### config.mk
export PLATFORM = ihp-sg13g2
export DESIGN_NAME = matrix_result_writer
export DESIGN_NICKNAME = d
export VERILOG_FILES = /design/src/rtl/matrix_result_writer.sv
export SDC_FILE = /design/constraint.sdc
export NUM_CORES = 1
export LEC_CHECK = 0
export BUFFER_PORTS_ARGS = -buffer_cell sg13g2_buf_2
export CELL_PAD_IN_SITES_DETAIL_PLACEMENT = 0
export CELL_PAD_IN_SITES_GLOBAL_PLACEMENT = 1
export CORE_ASPECT_RATIO = 0.7
export CORE_MARGIN = 20
export CORE_UTILIZATION = 46
export CTS_BUF_LIST = sg13g2_buf_2
export CTS_CLUSTER_SIZE = 4
export DETAILED_ROUTE_END_ITERATION = 12
export HOLD_SLACK_MARGIN = 0.05
export PLACE_DENSITY = 0.9
export RECOVER_POWER = 50
export SLEW_MARGIN = 5
export SYNTH_ARGS = -nofsm -noshare
export SYNTH_HDL_FRONTEND = slang
export SYNTH_SLANG_ARGS = --single-unit
### constraint.sdc
create_clock -name clk -period 3.4 [get_ports clk]
set_input_delay 0.34 -clock clk [delete_from_list [all_inputs] [get_ports clk]]
set_output_delay 0.34 -clock clk [all_outputs]
set_load 0.03 [all_outputs]
### src/rtl/matrix_result_writer.sv
// matrix_result_writer: single write master for matrix op results.
// Writes the block header, then streams elements into the data region.

package matrix_pkg;
    localparam int MATRIX_BLOCK_SIZE     = 256;
    localparam int MATRIX_ADDR_WIDTH     = 11;
    localparam int MATRIX_DATA_WIDTH     = 32;
    localparam int MATRIX_METADATA_WORDS = 4;
endpackage

module matrix_result_writer
    import matrix_pkg::*;
#(
    parameter int BLOCK_SIZE = MATRIX_BLOCK_SIZE,
    parameter int ADDR_WIDTH = MATRIX_ADDR_WIDTH,
    parameter int DATA_WIDTH = MATRIX_DATA_WIDTH,
    parameter int META_WORDS = MATRIX_METADATA_WORDS
) (
    input  logic                  clk,
    input  logic                  rst_n,
    input  logic                  write_request,
    output logic                  write_ready,
    input  logic [2:0]            matrix_id,
    input  logic [7:0]            actual_rows,
    input  logic [7:0]            actual_cols,
    input  logic [0:7][7:0]       matrix_name,
    input  logic [DATA_WIDTH-1:0] data_in,
    input  logic                  data_valid,
    output logic                  writer_ready,
    output logic                  write_done,
    output logic                  write_error,
    output logic                  mem_we,
    output logic [ADDR_WIDTH-1:0] mem_addr,
    output logic [DATA_WIDTH-1:0] mem_wdata
);

    localparam int KW = $clog2(META_WORDS + 1);
    localparam int CAP = BLOCK_SIZE - META_WORDS;

    typedef enum logic [1:0] {
        IDLE,
        META,
        STREAM,
        DONE
    } state_t;

    state_t state, state_d;

    logic [2:0]            id_q;
    logic [7:0]            rows_q;
    logic [7:0]            cols_q;
    logic [0:7][7:0]       name_q;
    logic [15:0]           count_q;
    logic [15:0]           idx_q;
    logic [KW-1:0]         meta_k;
    logic                  err_q;

    logic [15:0]           cnt_in;
    logic                  err_in;
    logic [ADDR_WIDTH-1:0] base;
    logic [DATA_WIDTH-1:0] hdr_word;
    logic                  meta_last;
    logic                  elem_last;

    assign cnt_in = 16'(actual_rows) * 16'(actual_cols);
    assign err_in = (cnt_in == 16'd0) ||
                    ({16'd0, cnt_in} > 32'(CAP));
    assign base = ADDR_WIDTH'(32'(id_q) * 32'(BLOCK_SIZE));
    assign meta_last = (meta_k == KW'(META_WORDS - 1));
    assign elem_last = (idx_q == count_q - 16'd1);

    // State register.
    always_ff @(posedge clk or negedge rst_n) begin
        if (!rst_n) state <= IDLE;
        else        state <= state_d;
    end

    // Request latch, header/element counters and error flag.
    always_ff @(posedge clk or negedge rst_n) begin
        if (!rst_n) begin
            id_q    <= '0;
            rows_q  <= '0;
            cols_q  <= '0;
            name_q  <= '0;
            count_q <= '0;
            idx_q   <= '0;
            meta_k  <= '0;
            err_q   <= 1'b0;
        end else begin
            unique case (state)
                IDLE: begin
                    if (write_request) begin
                        id_q    <= matrix_id;
                        rows_q  <= actual_rows;
                        cols_q  <= actual_cols;
                        name_q  <= matrix_name;
                        count_q <= cnt_in;
                        idx_q   <= '0;
                        meta_k  <= '0;
                        err_q   <= err_in;
                    end
                end
                META: meta_k <= meta_k + KW'(1);
                STREAM: begin
                    if (data_valid) idx_q <= idx_q + 16'd1;
                end
                DONE: err_q <= 1'b0;
                default: err_q <= 1'b0;
            endcase
        end
    end

    // Header word selected by the header counter.
    always_comb begin
        hdr_word = '0;
        unique case (1'b1)
            (meta_k == KW'(0)):
                hdr_word = DATA_WIDTH'({rows_q, cols_q});
            (meta_k == KW'(1)):
                hdr_word = DATA_WIDTH'({name_q[3], name_q[2],
                                        name_q[1], name_q[0]});
            (meta_k == KW'(2)):
                hdr_word = DATA_WIDTH'({name_q[7], name_q[6],
                                        name_q[5], name_q[4]});
            default: hdr_word = '0;
        endcase
    end

    // Next state and all outputs.
    always_comb begin
        state_d      = state;
        write_ready  = 1'b0;
        writer_ready = 1'b0;
        write_done   = 1'b0;
        write_error  = 1'b0;
        mem_we       = 1'b0;
        mem_addr     = '0;
        mem_wdata    = '0;
        unique case (state)
            IDLE: begin
                write_ready = 1'b1;
                if (write_request) state_d = err_in ? DONE : META;
            end
            META: begin
                mem_we    = 1'b1;
                mem_addr  = base + ADDR_WIDTH'(meta_k);
                mem_wdata = hdr_word;
                if (meta_last) state_d = STREAM;
            end
            STREAM: begin
                writer_ready = 1'b1;
                mem_we       = data_valid;
                mem_addr     = base + ADDR_WIDTH'(META_WORDS)
                             + ADDR_WIDTH'(idx_q);
                mem_wdata    = data_in;
                if (data_valid && elem_last) state_d = DONE;
            end
            DONE: begin
                write_done  = 1'b1;
                write_error = err_q;
                state_d     = IDLE;
            end
            default: state_d = IDLE;
        endcase
    end

endmodule

==> Word level (Yosys, flattened, before mapping) <==
Index checks and enable logic that the tools add are counted.
{ "op_classes": {"magnitude_cmp": 1, "n_reduce_logical": 13, "n_addsub": 6, "mux": 20, "n_eq_ne": 11, "n_mul": 1} }
{ "ops": {"columns": ["op", "n"], "rows": [
  ["$pmux 32 s3", 1],
  ["$pmux 32 s2", 1],
  ["$mux 16", 2],
  ["$pmux 16 s2", 1],
  ["$pmux 11 s2", 1],
  ["$add 16x1->16 const B", 1],
  ["$eq 16x16->1", 1],
  ["$gt 16x8->1 const B", 1],
  ["$logic_not 16->1", 1],
  ["$mul 8x8->16", 1],
  ["$sub 16x1->16 const B", 1],
  ["$add 11x11->11", 1],
  ["$add 11x3->11", 1],
  ["$add 11x3->11 const B", 1],
  ["$mux 2", 4],
  ["$ne 2x2->1 const B", 4],
  ["$pmux 2 s4", 1],
  ["$eq 3x2->1 const B", 2],
  ["$pmux 3 s2", 1],
  ["$reduce_and 2->1", 3],
  ["$reduce_and 3->1", 2],
  ["$reduce_bool 2->1", 3],
  ["$mux 1", 5],
  ["$eq 2x2->1 const B", 2],
  ["9 further kinds", 10]
]} }
{ "word_totals": {"reg_bits": 121, "wordCells": 68} }

==> Longest topological paths before layout <==
Gate-level depths: netlist of run 1.
{ "logic_depth": {"depth_word": 6, "ltp_mapped": 18, "depth_no_buf": 14} }

==> Worst setup path after synthesis of run 1 <==
No wires, ideal clock.
{ "synth_timing": {"kind": "input -> register", "from": "in actual_rows[0]", "to": "reg err_q", "setup_time_ps": 138, "arrival_ps": 2478, "path_stages": 17, "path_slack_ps": 785, "path_buffers": 4, "path_cell_list": "buf_2 buf_2 buf_2 o21ai_1 a221oi_1 xnor2_1 or3_1 a21oi_1 nor2_1 a221oi_1 buf_4 nor4_2 nor2_2 mux2_1 a221oi_1 and4_1 a221oi_1"} }
{ "synth_between": {"elab_chain_cells": 5} }
{ "synth_lines": {"columns": ["item", "line_no", "text"], "rows": [
  ["start, declared", "24", "input logic [7:0] actual_rows,"],
  ["$mul 8x8->16 *", "65", "assign cnt_in = 16'(actual_rows) * 16'(actual_cols);"],
  ["$gt 16x8->1 / $logic_not 16->1 (equally long branches)", "67, 66", null],
  ["$logic_or 1x1->1 *", "66", "assign err_in = (cnt_in == 16'd0) ||"],
  ["$mux 1 *", "92", "if (write_request) begin"],
  ["$pmux 1 s2 *", "90", "unique case (state)"],
  ["end signal, assigned", "100", "err_q <= err_in;"],
  ["end, declared", "56", "logic err_q;"]
]} }
Every way passes the cells marked *; elsewhere a longest branch is shown, timed or not. The select of a mux whose other input is x is not followed.
A chain may end at the register's enable or synchronous reset.

==> Worst setup path in the final report of run 1 <==
{ "layout_timing": {"from": "in actual_rows[2]", "to": "reg err_q"} }
Same word-level chain as after synthesis.

==> results of run 1 <==
[Yosys cell counts (all sizes together)]
cell type,count,area share
nand2,143,0.063
dfrbpq,121,0.36
mux2,113,0.12
o21ai,107,0.058
buf,95,0.052
xnor2,81,0.070
nor2,75,0.033
a22oi,61,0.040
a21oi,52,0.028
xor2,42,0.037
inv,32,0.010
nand3,27,0.015
nand2b,26,0.014
nor3,23,0.013
nor2b,19,0.010
and2,17,0.0092
nand4,17,0.011
a21o,16,0.012
or2,11,0.0060
or3,11,0.0084
a221oi,9,0.0078
and3,9,0.0068
nand3b,7,0.0053
nor4,6,0.0046
and4,5,0.0043
or4,4,0.0035
[cells by family (layout without fill, tap and decap cells)]
family                    Yosys count  in the layout  synth area share
and+or+nand+nor                   400            400            0.2071
xor gates and xnor gates          123            123            0.1069
AOI/OAI and AO/OA                 245            245            0.1460
buffers and inverters             127            394           0.06216
muxes                             113            113            0.1228
DFF                               121            121            0.3550
[sequential cells by signal, summed over array words and instances, names as in the netlist]
name     flops
count_q     16
meta_k       3
rows_q       8
err_q        1
state        2
id_q         3
cols_q       8
name_q      64
idx_q       16
[worst reg2reg max path: cells and delay by family (launching register included)]
kind               cells  stage delay [ns]
and+or+nand+nor        9             1.54
AOI/OAI and AO/OA      5             0.44
DFF                    1             0.23
[where the power goes]
part,total (mW),internal (mW),switching (mW)
registers,2.03,1.97,0.0588
clock network,0.672,0.288,0.383
logic,1.16,0.485,0.677
total,3.86,2.74,1.12
[worst paths after layout]
path | from | to | cells past startpoint | slack (ns)
hold reg to reg | rows_q[6]$_DFFE_PN0P_ | rows_q[6]$_DFFE_PN0P_ | 2 | 0.30
min in group asynchronous | rst_n | name_q[51]$_DFFE_PN0P_ | 1 | 0.21
setup / recovery | actual_rows[2] | err_q$_DFFE_PN0P_ | 17 | 0.59
hold / removal | matrix_name[35] | name_q[35]$_DFFE_PN0P_ | 2 | 0.12
max in group asynchronous | rst_n | name_q[63]$_DFFE_PN0P_ | 5 | 2.22
setup reg to reg | count_q[0]$_DFFE_PN0P_ | state[1]$_DFFE_PN0P_ | 14 | 1.07
[final cells by class]
cell class | instances | area [um2]
multi-input cells | 881 | 9734
clock inverters | 7 | 38.10
repair buffers | 306 | 2850
clock buffers | 49 | 444.5
inverters | 32 | 174.2
flip-flops and latches | 121 | 5928
fillers | 1980 | 16090
[metal layers]
metal / vias to the layer above / routed length, um
Metal3: 143 / 17830
Metal1: 4514 / -
Metal4: 0 / 808
Metal2: 4025 / 19010
Metal5: - / 0
[repair_timing]
| action | in CTS | in global routing |
|---|---|---|
| hold endpoints to repair | 0 | 36 |
| setup buffers | 0 | 0 |
| hold buffers | 0 | 36 |
==> flow_results.xml, run 1 <==
<?xml version="1.0" encoding="UTF-8"?>
<metrics>
  <group name="cts">
    <metric name="cts_resized" unit="">0</metric>
    <metric name="cts.root.buffer_cell" unit="">sg13g2_buf_2</metric>
    <metric name="tritoncts" unit="">built</metric>
    <metric name="insertion_delay" unit="ns">0.43</metric>
    <metric name="htreeDepth" unit="">5</metric>
    <metric name="tritoncts.num_buffers" unit="">49</metric>
    <metric name="clk_pin_slew_worst_paths" unit="ns">0.05</metric>
    <metric name="max-clock-path-buffers" unit="">3</metric>
    <metric name="clkSinkCount" unit="">121</metric>
  </group>
  <group name="global_route">
    <metric name="grt.total_usage" unit="">0.08910</metric>
    <metric name="grt_busiest_layer" unit="">Metal2</metric>
    <metric name="grt-ovfl-total" unit="">0</metric>
    <metric name="grt_first_pass_wirelength" unit="um">57470</metric>
    <metric name="groute.layer.metal4.usage" unit="">0.00008241</metric>
    <metric name="number_of_global_route_vias_before_repair" unit="">8804</metric>
    <metric name="grt.metal2_usage" unit="">0.2084</metric>
    <metric name="grt_max_degree" unit="">17</metric>
    <metric name="antenna_found_initial" unit="">0</metric>
    <metric name="grtUsagemetal3" unit="">0.1540</metric>
  </group>
  <group name="power_and_ir_drop">
    <metric name="power.leakage" unit="nW">1106</metric>
    <metric name="fin_total_pwr" unit="mW">3.860</metric>
    <metric name="peakVddDrop" unit="uV">3589</metric>
    <metric name="power_per_cell_area" unit="nW/um2">201.4</metric>
  </group>
  <group name="sta">
    <metric name="finalMaxSlewViolations" unit="">0</metric>
    <metric name="timing.final.ws_setup" unit="ns">0.5923</metric>
    <metric name="timing.fmax" unit="GHz">0.3562</metric>
    <metric name="finalWorstPathRequiredPeriod" unit="ns">2.808</metric>
    <metric name="timing.hold.ws" unit="ns">0.1173</metric>
    <metric name="setup_viol" unit="">0</metric>
    <metric name="drv_fanout" unit="">1</metric>
    <metric name="max_slew_margin" unit="">0.8233</metric>
    <metric name="final.setup_skew" unit="ns">0.01725</metric>
    <metric name="hold_viol_final" unit="">0</metric>
    <metric name="timing_worst_slew_pin_value" unit="ns">0.4431</metric>
    <metric name="final_min_period_over_clock_period" unit="">0.8258</metric>
    <metric name="rsz0062_at_grt" unit="">false</metric>
    <metric name="fin_setup_tns" unit="ns">0</metric>
  </group>
  <group name="worst_setup_path">
    <metric name="timing.critical_path.buf_inv" unit="">3</metric>
    <metric name="critical_path_fanout_max" unit="">7</metric>
    <metric name="crit_type" unit="">primary input to flop</metric>
    <metric name="worstPathRequired" unit="ns">3.68</metric>
    <metric name="end_kind" unit="">flop</metric>
    <metric name="worst_setup_path_start_kind" unit="">primary input</metric>
    <metric name="critical_path.slowest_cell" unit="">sg13g2_nor4_2</metric>
    <metric name="worst_path_most_repeated_cell" unit="">sg13g2_a221oi_1</metric>
    <metric name="timing.critical_path.cells" unit="">buf_2, buf_1, buf_1, nand2_1, xor2_1, xnor2_1, a21oi_1, a221oi_1, xnor2_1, or3_1, a22oi_1, nor4_2, nor3_1, a221oi_1, a21o_1, a21oi_1, a221oi_1</metric>
    <metric name="slowest_delay" unit="ns">0.26</metric>
    <metric name="cpLargestDelayFamily" unit="">compound AO/OA/AOI/OAI gates</metric>
    <metric name="critPathArrivalTime" unit="ns">3.09</metric>
  </group>
  <group name="job">
    <metric name="maxCapViolCount" unit="">0</metric>
  </group>
  <group name="synth">
    <metric name="syn_nets" unit="">1248</metric>
    <metric name="synth-seq-area-share" unit="">0.3550</metric>
    <metric name="yosysUniqueCellTypes" unit="">33</metric>
    <metric name="syn_area_per_cell" unit="um2">14.79</metric>
    <metric name="synth.yosys.warnings" unit="">1</metric>
    <metric name="syn-cell-area" unit="um2">16700</metric>
    <metric name="netlist_instances" unit="">1129</metric>
    <metric name="synth-seq-cells" unit="">121</metric>
  </group>
  <group name="detailed_routing">
    <metric name="totalWireLength" unit="um">37650</metric>
    <metric name="remaining_drc_errors" unit="">0</metric>
    <metric name="wl_per_cell" unit="um">26.97</metric>
    <metric name="firstDrtPassIters" unit="">4</metric>
    <metric name="drtIter0Drc" unit="">452</metric>
    <metric name="route.detailed.vias_per_inst" unit="">6.219</metric>
    <metric name="routed-via-count" unit="">8682</metric>
    <metric name="detail-route-antenna-nets" unit="">0</metric>
  </group>
  <group name="finish">
    <metric name="area_growth" unit="%">14.79</metric>
    <metric name="final_common_cell" unit="">sg13g2_buf_2</metric>
    <metric name="nNetsFinal" unit="">1510</metric>
    <metric name="design_area" unit="um2">19170</metric>
    <metric name="drive_gt1_frac" unit="">0.1590</metric>
    <metric name="final_core_util" unit="">0.5436</metric>
    <metric name="final_cell_count_without_fillers" unit="">1396</metric>
    <metric name="layout.cells.most_common_list" unit="">sg13g2_buf_2, sg13g2_nand2_1, sg13g2_dfrbpq_1</metric>
    <metric name="diodes" unit="">0</metric>
  </group>
  <group name="place">
    <metric name="finalWeightedCongestion" unit="">0.5869</metric>
    <metric name="detailed_place_hpwl" unit="um">30150</metric>
    <metric name="dpl_ws" unit="ns">0.2614</metric>
    <metric name="placement.cell_area" unit="um2">18100</metric>
    <metric name="placedCellCount" unit="">1304</metric>
    <metric name="numPortBuffers" unit="">166</metric>
  </group>
  <group name="die">
    <metric name="initial_utilization" unit="">0.4736</metric>
    <metric name="dieWidth" unit="um">267.7</metric>
    <metric name="area_enclosed_by_the_die_boundary" unit="um2">53390</metric>
    <metric name="top_level_ports" unit="">167</metric>
    <metric name="placeableCoreArea" unit="um2">35260</metric>
    <metric name="placement_rows" unit="">41</metric>
    <metric name="vert_die_dim" unit="um">199.4</metric>
    <metric name="nWellTaps" unit="">0</metric>
  </group>
  <group name="outcome">
    <metric name="violated_checks" unit="">max-fanout violations</metric>
    <metric name="status" unit="">finished, violations left</metric>
  </group>
  <group name="worst_hold_path">
    <metric name="holdCritPathClass" unit="">primary input to flop</metric>
  </group>
</metrics>
Power figures use the tool's default switching activity.
==> inputs of run 2 (changes only) <==
ABC_AREA = 1   (was unset)
CORE_UTILIZATION = 41   (was 46)
PLACE_DENSITY = 0.87   (was 0.9)
clock period = 2.3 ns   (was 3.4 ns; I/O delays follow)
==> flow_results.xml, run 2 <==
<?xml version="1.0" encoding="UTF-8"?>
<metrics>
  <group name="outcome">
    <metric name="status" unit="">finished, violations left</metric>
    <metric name="violated_checks" unit="">max-fanout violations, negative setup slack</metric>
  </group>
  <group name="finish">
    <metric name="final_common_cell" unit="">sg13g2_buf_1</metric>
    <metric name="nNetsFinal" unit="">1767</metric>
    <metric name="regMostFlops" unit="">name_q</metric>
    <metric name="design_area" unit="um2">20530</metric>
    <metric name="drive_gt1_frac" unit="">0.1791</metric>
    <metric name="diodes" unit="">0</metric>
    <metric name="flip_flop_count_of_the_largest_register_all_copies_and_words_added" unit="">64</metric>
    <metric name="final_core_util" unit="">0.5556</metric>
    <metric name="layout.cells.most_common_list" unit="">sg13g2_buf_1, sg13g2_buf_2, sg13g2_nand2_1</metric>
    <metric name="area_growth" unit="%">31.76</metric>
    <metric name="layout_top_registers" unit="">name_q x64, count_q x16, idx_q x16</metric>
  </group>
  <group name="worst_setup_path">
    <metric name="worstPathRequired" unit="ns">2.59</metric>
    <metric name="crit_type" unit="">flop to flop</metric>
    <metric name="critPathArrivalTime" unit="ns">2.69</metric>
    <metric name="r2r_cells" unit="">28</metric>
    <metric name="worstSetupStartpoint" unit="">count_q[0]$_DFFE_PN0P_</metric>
    <metric name="cpLargestDelayFamily" unit="">simple AND/OR/NAND/NOR gates</metric>
    <metric name="crit_cells" unit="">28</metric>
    <metric name="timing.critical_path.to" unit="">state[1]$_DFFE_PN0P_</metric>
    <metric name="timing.rr.start" unit="">count_q[0]$_DFFE_PN0P_</metric>
    <metric name="end_kind" unit="">flop</metric>
    <metric name="worst_setup_slack_for_register_to_register_paths" unit="ns">-0.11</metric>
    <metric name="slowest_delay" unit="ns">0.19</metric>
    <metric name="worst_path_most_repeated_cell" unit="">sg13g2_nor2_2</metric>
    <metric name="critical_path.slowest_cell" unit="">sg13g2_dfrbpq_1</metric>
    <metric name="timing.critical_path.buf_inv" unit="">10</metric>
    <metric name="worst_setup_path_start_kind" unit="">flop</metric>
    <metric name="critical_path_fanout_max" unit="">3</metric>
    <metric name="critical_path.reg2reg.endpoint" unit="">state[1]$_DFFE_PN0P_</metric>
  </group>
  <group name="die">
    <metric name="dieWidth" unit="um">273.0</metric>
    <metric name="placement_rows" unit="">42</metric>
    <metric name="vert_die_dim" unit="um">203.1</metric>
    <metric name="placeableCoreArea" unit="um2">36960</metric>
    <metric name="initial_utilization" unit="">0.4216</metric>
    <metric name="top_level_ports" unit="">167</metric>
    <metric name="area_enclosed_by_the_die_boundary" unit="um2">55450</metric>
    <metric name="nWellTaps" unit="">0</metric>
  </group>
  <group name="synth">
    <metric name="dominant_register_cell_in_the_synthesized_netlist" unit="">sg13g2_dfrbpq_1</metric>
    <metric name="yosysUniqueCellTypes" unit="">29</metric>
    <metric name="synth-seq-area-share" unit="">0.3804</metric>
    <metric name="post-synth-top-area-cell" unit="">sg13g2_dfrbpq_1</metric>
    <metric name="syn_nets" unit="">1235</metric>
    <metric name="yosys.cell_count.top_type" unit="">sg13g2_nand2_1</metric>
    <metric name="synth-seq-cells" unit="">121</metric>
    <metric name="ys_top_cells_by_count" unit="">sg13g2_nand2_1, sg13g2_dfrbpq_1, sg13g2_inv_1</metric>
    <metric name="syn-cell-area" unit="um2">15580</metric>
    <metric name="synthDominantCellAreaShare" unit="">0.3804</metric>
    <metric name="netlist_top_cells_area" unit="">sg13g2_dfrbpq_1, sg13g2_nand2_1, sg13g2_mux2_1</metric>
    <metric name="synth.yosys.warnings" unit="">1</metric>
    <metric name="netlist_instances" unit="">1116</metric>
    <metric name="syn_area_per_cell" unit="um2">13.96</metric>
  </group>
  <group name="detailed_routing">
    <metric name="routed-via-count" unit="">8988</metric>
    <metric name="drtIter0Drc" unit="">356</metric>
    <metric name="top_layer" unit="">Metal4</metric>
    <metric name="totalWireLength" unit="um">37700</metric>
    <metric name="firstDrtPassIters" unit="">5</metric>
    <metric name="wl_metal3" unit="um">16250</metric>
    <metric name="wl_per_cell" unit="um">22.81</metric>
    <metric name="remaining_drc_errors" unit="">0</metric>
    <metric name="dr_wl_metal4" unit="um">966</metric>
    <metric name="metal2_layer_wirelength_in_the_final_routing" unit="um">20480</metric>
    <metric name="detail-route-antenna-nets" unit="">0</metric>
    <metric name="route.detailed.vias_per_inst" unit="">5.437</metric>
  </group>
  <group name="place">
    <metric name="numPortBuffers" unit="">166</metric>
    <metric name="finalWeightedCongestion" unit="">0.5039</metric>
    <metric name="detailed_place_hpwl" unit="um">29000</metric>
    <metric name="placement.cell_area" unit="um2">18460</metric>
  </group>
  <group name="global_route">
    <metric name="grt.total_usage" unit="">0.08652</metric>
    <metric name="antenna_found_initial" unit="">0</metric>
    <metric name="number_of_global_route_vias_before_repair" unit="">9235</metric>
    <metric name="grt_first_pass_wirelength" unit="um">57610</metric>
    <metric name="grt_max_degree" unit="">17</metric>
    <metric name="grt-ovfl-total" unit="">0</metric>
  </group>
  <group name="cts">
    <metric name="clkSinkCount" unit="">121</metric>
    <metric name="max-clock-path-buffers" unit="">3</metric>
    <metric name="clk_pin_slew_worst_paths" unit="ns">0.06</metric>
    <metric name="insertion_delay" unit="ns">0.41</metric>
    <metric name="cts.root.buffer_cell" unit="">sg13g2_buf_2</metric>
    <metric name="tritoncts" unit="">built</metric>
    <metric name="htreeDepth" unit="">5</metric>
    <metric name="tritoncts.num_buffers" unit="">49</metric>
  </group>
  <group name="sta">
    <metric name="max_slew_margin" unit="">0.7481</metric>
    <metric name="timing.hold.ws" unit="ns">0.1248</metric>
    <metric name="rsz0062_at_grt" unit="">true</metric>
    <metric name="final_min_period_over_clock_period" unit="">1.046</metric>
    <metric name="hold_viol_final" unit="">0</metric>
    <metric name="drv_fanout" unit="">1</metric>
    <metric name="finalWorstPathRequiredPeriod" unit="ns">2.405</metric>
    <metric name="final.setup_skew" unit="ns">0.01727</metric>
    <metric name="finalMaxSlewViolations" unit="">0</metric>
    <metric name="timing.fmax" unit="GHz">0.4158</metric>
    <metric name="timing.final.ws_setup" unit="ns">-0.1052</metric>
    <metric name="timing_worst_slew_pin_value" unit="ns">0.6315</metric>
    <metric name="setup_viol" unit="">3</metric>
  </group>
  <group name="power_and_ir_drop">
    <metric name="peakVddDrop" unit="uV">6836</metric>
    <metric name="power_per_cell_area" unit="nW/um2">282.7</metric>
    <metric name="fin_total_pwr" unit="mW">5.805</metric>
    <metric name="power.leakage" unit="nW">1149</metric>
  </group>
  <group name="worst_hold_path">
    <metric name="holdCritPathClass" unit="">primary input to flop</metric>
  </group>
  <group name="job">
    <metric name="maxCapViolCount" unit="">0</metric>
  </group>
</metrics>
[run 2: cell count changes in the layout (fill, tap and decap cells not counted), moves of 30 or more]
cell                  delta
sg13g2_nand2_2          +30
sg13g2_nand2_1          +73
sg13g2_a22oi_1          -39
sg13g2_inv_1            +80
sg13g2_nand3_1          +39
sg13g2_dlygate4sd3_1    +35
sg13g2_o21ai_1          -42
sg13g2_mux2_1           -34
sg13g2_buf_1           +176
[run 2: worst min-delay path by stage]
stage                                from                    end  slack (ns)  depth (start not counted)
finish                     actual_rows[2]  rows_q[2]$_DFFE_PN0P_        0.12                          3
global route               actual_rows[2]  rows_q[2]$_DFFE_PN0P_        0.07                          3
floorplan           cols_q[1]$_DFFE_PN0P_  cols_q[1]$_DFFE_PN0P_        0.27                          2
detailed placement  cols_q[1]$_DFFE_PN0P_  cols_q[1]$_DFFE_PN0P_        0.29                          2
global placement    cols_q[1]$_DFFE_PN0P_  cols_q[1]$_DFFE_PN0P_        0.28                          2
CTS                        actual_cols[2]  cols_q[2]$_DFFE_PN0P_        0.12                          3
[run 2: cells by family after synthesis]
logic type	share of synthesized area
AOI/OAI and AO/OA	0.09403
xor gates and xnor gates	0.09501
buffers and inverters	0.08011
DFF	0.3804
muxes	0.09198
and+or+nand+nor	0.2585
[run 2: report_power, final]
group	switching, mW	internal (mW)
registers	0.0474	2.88
clock network	0.582	0.426
logic	1.03	0.832
[run 2: repair_timing]
action	CTS	global route
endpoints found under the setup margin	9	27
pin swaps	12	30
hold buffers	70	1
hold endpoints to repair	70	1
setup buffers	19	11
gates resized for setup	14	29
[run 2: final cells by class]
type	instances	area, um2
clock buffer	49	444.5
inverter	120	667.7
fill	2068	16430
multi-input combinational	823	8490
sequential	121	5928
clock inverter	7	38.10
timing repair buffer	533	4966
[run 2: worst reg2reg max path: cells and delay by family, from the launching register on]
| kind | cells | stage delay [ns] |
|---|---|---|
| flip-flops | 1 | 0.19 |
| buffers and inverters | 10 | 0.56 |
| XOR/XNOR | 2 | 0.21 |
| AO/OA/AOI/OAI | 1 | 0.18 |
| AND/OR/NAND/NOR | 15 | 1.18 |
[run 2: routing by layer]
| metal | track usage | up-vias |
|---|---|---|
| Metal5 | 0 | - |
| Metal4 | 0 | 0 |
| Metal2 | 0.2081 | 4061 |
| Metal3 | 0.1438 | 154 |
| Metal1 | - | 4773 |
[run 2: per-stage QoR]
stage                     worst slack, ns  setup TNS, ns  instances
final                             -0.1052        -0.1554       1653
after detailed placement          -0.3931         -2.619       1496
after CTS                       -0.006893       -0.01218       1641
after global placement            -0.3190         -1.916       1496
after floorplan                  -0.02571       -0.03768       1116
after global routing              -0.3141         -1.602       1653
==> inputs of run 3 (changes only) <==
RECOVER_POWER = unset   (was 50)
==> flow_results.xml, run 3 (synthesis gave the netlist of run 2 again) <==
<?xml version="1.0" encoding="UTF-8"?>
<metrics>
  <group name="detailed_routing">
    <metric name="remaining_drc_errors" unit="">0</metric>
    <metric name="route.detailed.vias_per_inst" unit="">5.432</metric>
    <metric name="firstDrtPassIters" unit="">4</metric>
    <metric name="wl_metal3" unit="um">16250</metric>
    <metric name="detail-route-antenna-nets" unit="">0</metric>
    <metric name="metal2_layer_wirelength_in_the_final_routing" unit="um">20430</metric>
    <metric name="totalWireLength" unit="um">37700</metric>
    <metric name="dr_wl_metal4" unit="um">1016</metric>
    <metric name="routed-via-count" unit="">8979</metric>
    <metric name="wl_per_cell" unit="um">22.80</metric>
    <metric name="drtIter0Drc" unit="">327</metric>
    <metric name="top_layer" unit="">Metal4</metric>
  </group>
  <group name="sta">
    <metric name="final.setup_skew" unit="ns">0.02236</metric>
    <metric name="hold_viol_final" unit="">0</metric>
    <metric name="timing.final.ws_setup" unit="ns">-0.08436</metric>
    <metric name="max_slew_margin" unit="">0.7513</metric>
    <metric name="setup_viol" unit="">3</metric>
    <metric name="rsz0062_at_grt" unit="">true</metric>
    <metric name="final_min_period_over_clock_period" unit="">1.037</metric>
    <metric name="timing.hold.ws" unit="ns">0.1256</metric>
    <metric name="drv_fanout" unit="">1</metric>
    <metric name="timing_worst_slew_pin_value" unit="ns">0.6237</metric>
    <metric name="timing.fmax" unit="GHz">0.4194</metric>
    <metric name="finalMaxSlewViolations" unit="">0</metric>
    <metric name="finalWorstPathRequiredPeriod" unit="ns">2.384</metric>
  </group>
  <group name="worst_hold_path">
    <metric name="holdCritPathClass" unit="">primary input to flop</metric>
  </group>
  <group name="power_and_ir_drop">
    <metric name="fin_total_pwr" unit="mW">5.806</metric>
    <metric name="power.leakage" unit="nW">1149</metric>
    <metric name="sequentialPowerShare" unit="">0.505</metric>
    <metric name="combinationalPowerShare" unit="">0.321</metric>
    <metric name="power_per_cell_area" unit="nW/um2">282.6</metric>
    <metric name="power.share.clock" unit="">0.174</metric>
    <metric name="netSwitchingPower" unit="mW">1.661</metric>
    <metric name="sw_frac_of_total" unit="">0.2860</metric>
    <metric name="peakVddDrop" unit="uV">6808</metric>
    <metric name="p_int" unit="mW">4.144</metric>
  </group>
  <group name="cts">
    <metric name="tritoncts.num_buffers" unit="">49</metric>
    <metric name="max-clock-path-buffers" unit="">3</metric>
    <metric name="cts.root.buffer_cell" unit="">sg13g2_buf_2</metric>
    <metric name="tritoncts" unit="">built</metric>
    <metric name="htreeDepth" unit="">5</metric>
    <metric name="clk_pin_slew_worst_paths" unit="ns">0.06</metric>
    <metric name="clkSinkCount" unit="">121</metric>
    <metric name="insertion_delay" unit="ns">0.42</metric>
  </group>
  <group name="global_route">
    <metric name="antenna_found_initial" unit="">0</metric>
    <metric name="grt.total_usage" unit="">0.08652</metric>
    <metric name="grt-ovfl-total" unit="">0</metric>
    <metric name="grt_first_pass_wirelength" unit="um">57610</metric>
    <metric name="grt_max_degree" unit="">17</metric>
    <metric name="number_of_global_route_vias_before_repair" unit="">9235</metric>
  </group>
  <group name="worst_setup_path">
    <metric name="crit_type" unit="">flop to flop</metric>
    <metric name="worst_setup_slack_for_register_to_register_paths" unit="ns">-0.08</metric>
    <metric name="worst_setup_path_start_kind" unit="">flop</metric>
    <metric name="critical_path_fanout_max" unit="">3</metric>
    <metric name="critPathArrivalTime" unit="ns">2.67</metric>
    <metric name="slowest_delay" unit="ns">0.19</metric>
    <metric name="critical_path.slowest_cell" unit="">sg13g2_dfrbpq_1</metric>
    <metric name="end_kind" unit="">flop</metric>
    <metric name="worst_path_most_repeated_cell" unit="">sg13g2_nor2_2</metric>
    <metric name="worstPathRequired" unit="ns">2.59</metric>
  </group>
  <group name="place">
    <metric name="detailed_place_hpwl" unit="um">29000</metric>
    <metric name="numPortBuffers" unit="">166</metric>
    <metric name="finalWeightedCongestion" unit="">0.5039</metric>
  </group>
  <group name="finish">
    <metric name="final_core_util" unit="">0.5559</metric>
    <metric name="drive_gt1_frac" unit="">0.1827</metric>
    <metric name="diodes" unit="">0</metric>
    <metric name="regMostFlops" unit="">name_q</metric>
    <metric name="flip_flop_count_of_the_largest_register_all_copies_and_words_added" unit="">64</metric>
    <metric name="fillCellCount" unit="">2065</metric>
    <metric name="layout_top_registers" unit="">name_q x64, count_q x16, idx_q x16</metric>
    <metric name="area_growth" unit="%">31.84</metric>
    <metric name="layout.cells.most_common_list" unit="">sg13g2_buf_1, sg13g2_buf_2, sg13g2_nand2_1</metric>
    <metric name="final_common_cell" unit="">sg13g2_buf_1</metric>
    <metric name="nNetsFinal" unit="">1767</metric>
  </group>
  <group name="job">
    <metric name="maxCapViolCount" unit="">0</metric>
  </group>
  <group name="die">
    <metric name="placeableCoreArea" unit="um2">36960</metric>
    <metric name="area_enclosed_by_the_die_boundary" unit="um2">55450</metric>
    <metric name="initial_utilization" unit="">0.4216</metric>
    <metric name="dieWidth" unit="um">273.0</metric>
    <metric name="nWellTaps" unit="">0</metric>
    <metric name="placement_rows" unit="">42</metric>
    <metric name="vert_die_dim" unit="um">203.1</metric>
    <metric name="top_level_ports" unit="">167</metric>
  </group>
  <group name="outcome">
    <metric name="status" unit="">finished, violations left</metric>
    <metric name="violated_checks" unit="">max-fanout violations, negative setup slack</metric>
  </group>
</metrics>
## run 3: changes by cell type in the layout (fill, tap and decap cells not counted)
cell,delta
sg13g2_nor2_2,+1
sg13g2_inv_1,-1
sg13g2_inv_2,+1
sg13g2_nor2_1,-1
sg13g2_buf_1,-4
sg13g2_buf_2,+4
## run 3: power groups by stage
| stage | Combinational [mW] | Clock, mW | Sequential [mW] |
|---|---|---|---|
| after detailed placement | 1.74 | 0 | 2.97 |
| after floorplan | 1.09 | 0 | 2.96 |
| final | 1.86 | 1.01 | 2.93 |
| after global placement | 1.71 | 0 | 2.97 |
| after CTS | 1.82 | 1.00 | 2.93 |
| after global routing | 2.07 | 1.10 | 2.93 |
## run 3: per-stage QoR
stage	TNS, ns	cells	setup WS (ns)	instance area, um2
5_1_grt	-1.254	1653	-0.3141	20550
3_5_place_dp	-2.619	1496	-0.3931	18460
2_1_floorplan	-0.03768	1116	-0.02571	15600
6_report	-0.1129	1653	-0.08436	20550
3_3_place_gp	-1.916	1496	-0.3190	18460
4_1_cts	-0.01218	1641	-0.006893	20260
## run 3: worst paths after layout
path	from	cells past startpoint	endpoint
worst max-delay path	count_q[0]$_DFFE_PN0P_	28	state[1]$_DFFE_PN0P_
worst min-delay path	actual_rows[2]	3	rows_q[2]$_DFFE_PN0P_
worst max register to register	count_q[0]$_DFFE_PN0P_	28	state[1]$_DFFE_PN0P_
worst min register to register	cols_q[1]$_DFFE_PN0P_	2	cols_q[1]$_DFFE_PN0P_
max in group asynchronous	rst_n	5	idx_q[14]$_DFFE_PN0P_
min in group asynchronous	rst_n	2	name_q[45]$_DFFE_PN0P_
## run 3: layout make-up
class | instances | area, um2 | area share
clock inverter | 7 | 38.10 | 0.001854
timing repair buffer | 533 | 4973 | 0.2421
sequential | 121 | 5928 | 0.2885
multi-input combinational | 823 | 8493 | 0.4134
clock buffer | 49 | 444.5 | 0.02164
inverter | 120 | 669.5 | 0.03259
## run 3: metal layers
metal / track usage / vias to the layer above
Metal5: 0 / -
Metal4: 0 / 0
Metal3: 0.1438 / 154
Metal2: 0.2081 / 4053
Metal1: - / 4772
## run 3: critical path: cells and delay by family, from the launching register on
kind / cells / cell delay [ns]
XOR/XNOR: 2 / 0.21
AO/OA/AOI/OAI: 1 / 0.17
flip-flops: 1 / 0.19
buffers and inverters: 10 / 0.56
AND/OR/NAND/NOR: 15 / 1.16
## run 3: timing repair
item | 4_1_cts | 5_1_grt
resized for setup | 14 | 29
pin swaps | 12 | 30
endpoints found under the setup margin | 9 | 27
cloned | 0 | 0
setup buffers | 19 | 11
hold buffers | 70 | 1
endpoints found under the hold margin | 70 | 1
